<file path="config.mk">
export PLATFORM = ihp-sg13g2
export DESIGN_NAME = control_sequencer
export DESIGN_NICKNAME = d
export VERILOG_FILES = /design/src/rtl/control_sequencer.sv
export SDC_FILE = /design/constraint.sdc
export NUM_CORES = 1
export LEC_CHECK = 0
export BUFFER_PORTS_ARGS = -buffer_cell sg13g2_buf_2
export CAP_MARGIN = 20
export CELL_PAD_IN_SITES_DETAIL_PLACEMENT = 1
export CELL_PAD_IN_SITES_GLOBAL_PLACEMENT = 1
export CORE_MARGIN = 20
export CORE_UTILIZATION = 31
export DETAILED_ROUTE_END_ITERATION = 12
export GPL_TIMING_DRIVEN = 0
export PLACE_DENSITY_LB_ADDON = 0.1
export REMOVE_ABC_BUFFERS = 1
export SYNTH_ARGS = -nofsm -noshare
export SYNTH_HDL_FRONTEND = slang
export SYNTH_SLANG_ARGS = --single-unit
</file>
<file path="constraint.sdc">
create_clock -name Clock -period 1.3 [get_ports Clock]
set_input_delay 0.065 -clock Clock [delete_from_list [all_inputs] [get_ports Clock]]
set_output_delay 0.065 -clock Clock [all_outputs]
set_load 0.01 [all_outputs]
</file>
<file path="src/rtl/control_sequencer.sv">
// Hardwired control unit: fetch (T0..T3) with bounded memory wait, then decode/execute
// (T4..T7) for ALU, mul/div, nop and halt instructions. All outputs are a Moore decode.
module control_sequencer #(
    parameter int unsigned MEM_TIMEOUT = 15
) (
    input  logic        Clock,
    input  logic        clear,
    input  logic [31:0] IR,
    input  logic        Mem_ready,
    input  logic        Stop,
    output logic        PCout,
    output logic        Zlowout,
    output logic        Zhighout,
    output logic        MDRout,
    output logic        MARin,
    output logic        PCin,
    output logic        MDRin,
    output logic        IRin,
    output logic        Yin,
    output logic        HIin,
    output logic        LOin,
    output logic        IncPC,
    output logic        Read,
    output logic        Zin_low,
    output logic        Zin_high,
    output logic [15:0] Rin,
    output logic [15:0] Rout,
    output logic [3:0]  operation,
    output logic        Run,
    output logic        Fault
);

    localparam int unsigned CntW = (MEM_TIMEOUT < 2) ? 1 : $clog2(MEM_TIMEOUT + 1);

    typedef enum logic [3:0] {
        StRst, StT0, StT1, StT2, StT3, StT4, StT5, StT6, StT7, StHalt
    } state_e;

    state_e            state_q, state_d;
    logic [CntW-1:0]   cnt_q, cnt_d;
    logic              fault_q, fault_d;

    logic [4:0] opcode;
    logic [3:0] ra, rb, rc;
    logic       is_alu, is_md, is_halt;
    logic [3:0] alu_code;
    logic       unused_ir;

    assign opcode    = IR[31:27];
    assign ra        = IR[26:23];
    assign rb        = IR[22:19];
    assign rc        = IR[18:15];
    assign unused_ir = ^IR[14:0];

    always_comb begin
        is_alu   = 1'b0;
        is_md    = 1'b0;
        is_halt  = 1'b0;
        alu_code = 4'b0000;
        case (opcode)
            5'b00011: begin is_alu = 1'b1; alu_code = 4'b0001; end
            5'b00100: begin is_alu = 1'b1; alu_code = 4'b0010; end
            5'b00101: begin is_alu = 1'b1; alu_code = 4'b1000; end
            5'b00110: begin is_alu = 1'b1; alu_code = 4'b1001; end
            5'b00111: begin is_alu = 1'b1; alu_code = 4'b0011; end
            5'b01000: begin is_alu = 1'b1; alu_code = 4'b0100; end
            5'b01001: begin is_alu = 1'b1; alu_code = 4'b0101; end
            5'b01010: begin is_alu = 1'b1; alu_code = 4'b0110; end
            5'b01110: begin is_md  = 1'b1; alu_code = 4'b1010; end
            5'b01111: begin is_md  = 1'b1; alu_code = 4'b1011; end
            5'b11011: is_halt = 1'b1;
            default: ;
        endcase
    end

    always_ff @(posedge Clock or posedge clear) begin
        if (clear) begin
            state_q <= StRst;
            cnt_q   <= '0;
            fault_q <= 1'b0;
        end else begin
            state_q <= state_d;
            cnt_q   <= cnt_d;
            fault_q <= fault_d;
        end
    end

    // Wait counter idles at zero outside T2, so every entry to T2 starts a fresh count.
    always_comb begin
        state_d = state_q;
        cnt_d   = '0;
        fault_d = fault_q;
        unique case (state_q)
            StRst: state_d = StT0;
            StT0:  state_d = StT1;
            StT1:  state_d = StT2;
            StT2: begin
                if (Mem_ready) begin
                    state_d = StT3;
                end else if (cnt_q == CntW'(MEM_TIMEOUT - 1)) begin
                    state_d = StHalt;
                    fault_d = 1'b1;
                end else begin
                    cnt_d = cnt_q + CntW'(1);
                end
            end
            StT3: state_d = StT4;
            StT4: begin
                if (is_alu || is_md) state_d = StT5;
                else if (is_halt)    state_d = StHalt;
                else                 state_d = Stop ? StHalt : StT0;
            end
            StT5: state_d = StT6;
            StT6: begin
                if (is_md) state_d = StT7;
                else       state_d = Stop ? StHalt : StT0;
            end
            StT7:   state_d = Stop ? StHalt : StT0;
            StHalt: state_d = StHalt;
            default: state_d = StRst;
        endcase
    end

    always_comb begin
        PCout     = 1'b0;
        Zlowout   = 1'b0;
        Zhighout  = 1'b0;
        MDRout    = 1'b0;
        MARin     = 1'b0;
        PCin      = 1'b0;
        MDRin     = 1'b0;
        IRin      = 1'b0;
        Yin       = 1'b0;
        HIin      = 1'b0;
        LOin      = 1'b0;
        IncPC     = 1'b0;
        Read      = 1'b0;
        Zin_low   = 1'b0;
        Zin_high  = 1'b0;
        Rin       = 16'h0000;
        Rout      = 16'h0000;
        operation = 4'b0000;
        Run       = (state_q != StRst) && (state_q != StHalt);
        Fault     = fault_q;
        unique case (state_q)
            StT0: begin
                PCout   = 1'b1;
                MARin   = 1'b1;
                IncPC   = 1'b1;
                Zin_low = 1'b1;
            end
            StT1: begin
                Zlowout = 1'b1;
                PCin    = 1'b1;
                Read    = 1'b1;
            end
            StT2: begin
                Read  = 1'b1;
                MDRin = 1'b1;
            end
            StT3: begin
                MDRout = 1'b1;
                IRin   = 1'b1;
            end
            StT4: begin
                if (is_alu || is_md) begin
                    Rout = 16'(1) << rb;
                    Yin  = 1'b1;
                end
            end
            StT5: begin
                if (is_alu || is_md) begin
                    Rout      = 16'(1) << rc;
                    operation = alu_code;
                    Zin_low   = 1'b1;
                    Zin_high  = is_md;
                end
            end
            StT6: begin
                Zlowout = 1'b1;
                if (is_md) LOin = 1'b1;
                else       Rin  = 16'(1) << ra;
            end
            StT7: begin
                Zhighout = 1'b1;
                HIin     = 1'b1;
            end
            default: ;
        endcase
    end

endmodule

</file>
==> results of run 1 <==
[registers in the layout (all words and copies together) (netlist names)]
| name | count |
|---|---|
| Fault | 1 |
| state_q | 4 |
| cnt_q | 4 |
[path summary, 6_finish.rpt]
kind,to,slack (ns),cells after the start
max,Rout[13],-0.02,8
min,state_q[2],0.13,2
max reg2reg,state_q[1],0.16,6
min reg2reg,Fault,0.28,1
max in group asynchronous,state_q[1],0.88,3
min in group Clock,cnt_q[3],0.13,3
[cells by family after synthesis]
group                  Yosys count  synth area share (%)
AO/OA/AOI/OAI                   34                  14.4
XOR/XNOR                         4                  2.58
flip-flops                       9                  19.6
buffers and inverters           24                  11.1
AND/OR/NAND/NOR                131                  52.3
[power groups by stage]
stage / registers (mW) / clock network [mW] / logic (mW)
5_1_grt: 0.535 / 0.162 / 0.929
3_3_place_gp: 0.562 / 0 / 0.620
2_1_floorplan: 0.531 / 0 / 0.373
4_1_cts: 0.519 / 0.151 / 0.801
3_5_place_dp: 0.509 / 0 / 0.701
6_report: 0.529 / 0.149 / 0.844
[repair_timing]
action,4_1_cts,5_1_grt
endpoints found under the setup margin,38,36
pin swaps,12,9
setup buffers,14,9
gates resized for setup,18,10
[cell usage after synthesis]
library cell  count
nor2_1           32
o21ai_1          22
inv_1            15
nand2_1          15
nand3_1          14
nor2b_1          13
nand2b_1         12
nor3_1           12
dfrbpq_1          9
or2_1             8
a21oi_1           7
and2_1            5
buf_1             4
buf_8             4
nand4_1           4
or3_1             4
a22oi_1           3
nand3b_1          3
nor4_1            3
xnor2_1           2
xor2_1            2
a21o_1            1
a221oi_1          1
and3_1            1
buf_16            1
nand2b_2          1
nor3_2            1
nor4_2            1
or2_2             1
or4_1             1
[critical path, stage by stage, from the launching register on]
cell      delay, ns
dfrbpq_2       0.20
buf_1          0.11
nand2b_2       0.10
nor4_2         0.15
buf_2          0.12
buf_4          0.11
nand4_1        0.11
o21ai_1        0.07
buf_2          0.12
[stage by stage]
step           TNS (ns)  setup WS [ns]
4_1_cts         -0.0364        -0.0239
2_1_floorplan         0          0.138
5_1_grt          -0.944         -0.102
3_3_place_gp      -2.96         -0.243
6_report        -0.0665        -0.0246
3_5_place_dp      -2.07         -0.211
[routing by layer]
metal	part of all wire [%]	GRT usage [%]	up-vias	routed length, um
Metal5	0	0	-	0
Metal4	0.61	0	0	44
Metal3	43	9.34	12	3130
Metal2	56	15.3	717	4050
Metal1	-	-	877	-
[cell type report]
class                           count  area share [%]
Clock buffer                        3            1.40
Multi-Input combinational cell    169            51.6
Inverter                           15            2.81
Sequential cell                     9            14.4
Timing Repair Buffer              100            29.6
Clock inverter                      1           0.175
==> out/results.ini, run 1 <==
[worst_hold_path]
hp-class = in -> async

[sta]
rsz0062_at_grt = yes
slew_viol_final = 0
hold_viol_final = 0
whs_ns = 0.129
finalCritPeriodShare_pct = 102
fin_skew_ns = 0.00391
setup_ws_ns = -0.0246
setup-violations-final = 5
tightest_slew_ns = 0.247
fin_crit_ns = 1.32
relSlewSlack_pct = 90.2
drv_fanout = 0
max_freq_mhz = 755

[logic_synthesis]
syn_area_um2 = 2250
synth_seq_cells = 9
synth_seq_area_share_pct = 19.6
synthTopCellsByArea = dfrbpq_1 (20%), nor2_1 (10%), o21ai_1 (8.9%), nand3_1 (5.6%), nor2b_1 (5.2%)
syn_inst = 202
synth.largest_area_cell = dfrbpq_1
synth_area_per_cell_um2 = 11.1
synth_cell_types = 30
synth_top_area_share_pct = 19.6
yosys_warnings = 1

[final_layout]
multi_input_area_um2 = 1600
area_delta_synth_final_pct = 37.9
final_util_pct = 46.0
seq_area_um2 = 448
layout_commonest_cell = buf_2
fillers = 541
layout_common_cells = buf_2 (76), nor2_1 (31), o21ai_1 (22), buf_1 (19), inv_1 (15)
insertedDiodeCount = 0
final_cells = 297
drive_above_1_share_pct = 34.0
finalNetCount = 334
design_area_um2 = 3100

[floorplan]
die_area_um2 = 15700
nWellTaps = 0
core_um2 = 6740
start_util_pct = 33.4
die_w_um = 125
num_io_pins = 89
fp.dieH_um = 125
row_count = 21

[clocking]
ctsHoldBuffers = 0
cts_tree = built
clockRootBuffer = buf_4
path_clk_slew_ns = 0.04
clk_path_buf_depth = 2
clock_sinks = 9
insertion_delay_ns = 0.17
cts_buffers = 3
h-tree-depth = 1

[power_and_ir_drop]
ir_worst_vdd_mv = 4.03
seqPwrFrac_pct = 34.7
p_switching_mw = 0.562
power.leakage_nw = 212
p_sw_share_pct = 36.9
power.internal_mw = 0.960
pwr-share-clk_pct = 9.8
power_frac_comb_pct = 55.5
p_per_area_nw_per_um2 = 490
p_total_mw = 1.52

[grt]
grt_antenna_before_repair = 0
grt_max_degree = 9
overflow = 0
grt_usage_pct = 5.97
grt_pass1_wl_mm = 10.8
grt_pass1_vias = 1692

[placed_design]
dp.cells = 274
io_buffers = 73
place_area_um2 = 2800
place.gp.congestion = 0.571
hpwlAfterDp_mm = 5.87

[route]
drc_errors = 0
wirelength_mm = 7.22
drt_iter0_markers = 54
first_pass_iters = 4
avgRoutedWirePerCell_um = 24.3
vias_per_cell = 5.41
vias = 1606
ant_nets = 0

[critical_path]
cp_data_arrival_time_ns = 1.26
startpoint = state_q[2]
worstPathMaxFanout = 8
cp-end-kind = primary output
r2r-start = state_q[2]
cp_data_required_time_ns = 1.24
startpoint_type = flop
critical_path_class = reg -> out

[status]
violations = negative setup slack
status = complete, but fails checks

[job]
drv_cap = 0

No activity file was read; power rests on OpenSTA's default activity.
==> run 2: changes to the inputs <==
- GPL_TIMING_DRIVEN: 0 -> default
- SETUP_SLACK_MARGIN: default -> 0.4
==> run 2 against run 1 <==
- the flow now finishes without violations
- utilization increased by 6.3 points
- cell area increased by 14%
- largest cell class unchanged
- critical path depth unchanged
- highest routed layer unchanged
- sequential share of layout area decreased by 1.7 points
==> out/results.ini, run 2 (synthesis results as in run 1) <==
[floorplan]
fp.dieH_um = 125  ; unchanged
die_w_um = 125  ; unchanged
nWellTaps = 0  ; unchanged
die_area_um2 = 15700  ; unchanged
start_util_pct = 33.4  ; unchanged
num_io_pins = 89  ; unchanged
row_count = 21  ; unchanged
core_um2 = 6740  ; unchanged

[grt]
grt_pass1_vias = 1797  ; +6.2%
overflow = 0  ; unchanged
grt_pass1_wl_mm = 11.3  ; +4.7%
grt_max_degree = 9  ; unchanged
grt_usage_pct = 6.27  ; +0.30 points
grt_antenna_before_repair = 0  ; unchanged

[power_and_ir_drop]
p_per_area_nw_per_um2 = 508  ; +3.6%
p_total_mw = 1.79  ; +18%
ir_worst_vdd_mv = 6.68  ; +66%
seqPwrFrac_pct = 29.2  ; -5.5 points
p_sw_share_pct = 37.5  ; +0.52 points
pwr-share-clk_pct = 8.1  ; -1.7 points
power.leakage_nw = 184  ; -14%
p_switching_mw = 0.671  ; +19%
power.internal_mw = 1.12  ; +17%
power_frac_comb_pct = 62.7  ; +7.2 points

[route]
vias = 1810  ; +13%
avgRoutedWirePerCell_um = 25.2  ; +3.6%
highest_layer = Metal4
wl_metal4_um = 370  ; +740%
vias_per_cell = 5.52  ; +2.1%
first_pass_iters = 4  ; unchanged
drt_iter0_markers = 90  ; +67%
wirelength_mm = 8.26  ; +14%
metal2_length_mm = 4.63  ; +14%
ant_nets = 0  ; unchanged
drc_errors = 0  ; unchanged
routed-wl-metal3_mm = 3.25  ; +4.1%

[clocking]
path_clk_slew_ns = 0.04  ; about the same
insertion_delay_ns = 0.16  ; about the same
cts_tree = built
clk_path_buf_depth = 2  ; unchanged
clockRootBuffer = buf_4
clock_sinks = 9  ; unchanged
ctsHoldBuffers = 0  ; unchanged
h-tree-depth = 1  ; unchanged
cts_buffers = 3  ; unchanged

[critical_path]
cp_data_arrival_time_ns = 1.22  ; -0.04 ns
cp-end-kind = primary output
cp_slowest_cell = dfrbpq_2
critical_path_class = reg -> out
worstPathMaxFanout = 4  ; -4
worstPathCellList = buf_8, nand2b_2, or2_1, nor3_2, nand2b_1, buf_1, nor3_2, buf_2
startpoint_type = flop
rr_worst_depth = 9  ; +3
cp_data_required_time_ns = 1.24  ; about the same
slowest_delay_ns = 0.20  ; about the same
cpMostUsedCell = nor3_2

[sta]
hold_viol_final = 0  ; unchanged
slew_viol_final = 0  ; unchanged
fin_crit_ns = 1.29  ; -0.0389 ns
drv_fanout = 0  ; unchanged
setup-violations-final = 0  ; -5
finalCritPeriodShare_pct = 98.9  ; -3.0 points
fin_skew_ns = 0.00162  ; -0.00229 ns
rsz0062_at_grt = yes
tightest_slew_ns = 0.255  ; +0.00854 ns
relSlewSlack_pct = 89.8  ; -0.34 points
max_freq_mhz = 778  ; +3.0%

[final_layout]
layout_common_cells = buf_2 (92), buf_1 (35), o21ai_1 (22), nor2_2 (18), inv_1 (15)
layout_commonest_cell = buf_2
final_cells = 328  ; +10%
area_delta_synth_final_pct = 56.9
insertedDiodeCount = 0  ; unchanged
final_util_pct = 52.3  ; +6.3 points
drive_above_1_share_pct = 46.0  ; +12 points
finalNetCount = 365  ; +9.3%
design_area_um2 = 3530  ; +14%

[worst_hold_path]
hp-class = in -> async

[placed_design]
dp.cells = 281  ; +2.6%
place.gp.congestion = 0.577  ; +1.1%
place_area_um2 = 2850  ; +1.9%
hpwlAfterDp_mm = 5.84  ; -0.55%
io_buffers = 73  ; unchanged

[job]
drv_cap = 0  ; unchanged

[status]
status = finished, final reports clean

-- run 2: cell types whose count changed in the layout (fill, tap and decap cells not counted), sizes merged --
| cell | delta |
|---|---|
| buf | +31 |
-- run 2: cell type report --
cell class / instances / area (um2)
clock inverters: 1 / 5.44
clock buffers: 3 / 43.5
fillers: 546 / 3220
repair buffers: 131 / 1180
inverters: 15 / 83.5
multi-input cells: 169 / 1770
flip-flops and latches: 9 / 448
-- run 2: layer usage --
| layer | GRT usage [%] | vias to the layer above |
|---|---|---|
| Metal1 | - | 938 |
| Metal2 | 16.4 | 825 |
| Metal3 | 9.50 | 47 |
| Metal4 | 0.0600 | 0 |
| Metal5 | 0 | - |
-- run 2: power by group through the flow --
stage / registers [mW] / logic, mW / clock network, mW
finish: 0.524 / 1.12 / 0.144
global route: 0.529 / 1.22 / 0.159
CTS: 0.516 / 0.922 / 0.148
detailed placement: 0.511 / 0.720 / 0
global placement: 0.514 / 0.710 / 0
floorplan: 0.531 / 0.373 / 0
-- run 2: critical path, delay by kind of cell (launching register included) --
family                 cells  cell delay [ns]
DFF                        1             0.20
buffers and inverters      3             0.27
and+or+nand+nor            5             0.58
-- run 2: path summary, 6_finish.rpt --
path	to	from	slack (ns)
min in group Clock	state_q[3]	Stop	0.19
min	cnt_q[1]	clear	0.19
max in group asynchronous	state_q[1]	clear	0.90
max reg2reg	state_q[3]	state_q[2]	0.21
min reg2reg	Fault	Fault	0.29
max	Rin[0]	state_q[2]	0.01
-- run 2: stage by stage --
step	TNS [ns]	hold slack, ns	worst slack, ns
2_1_floorplan	0	0.169	0.138
6_report	0	0.186	0.0143
5_1_grt	-0.809	0.190	-0.0886
4_1_cts	0	0.185	0.0645
3_3_place_gp	0	0.275	0.0862
3_5_place_dp	0	0.283	0.0529
-- run 2: repair_timing --
action / CTS / global route
resized for setup: 42 / 31
setup buffers: 26 / 17
endpoints found under the setup margin: 57 / 60
pin swaps: 27 / 28
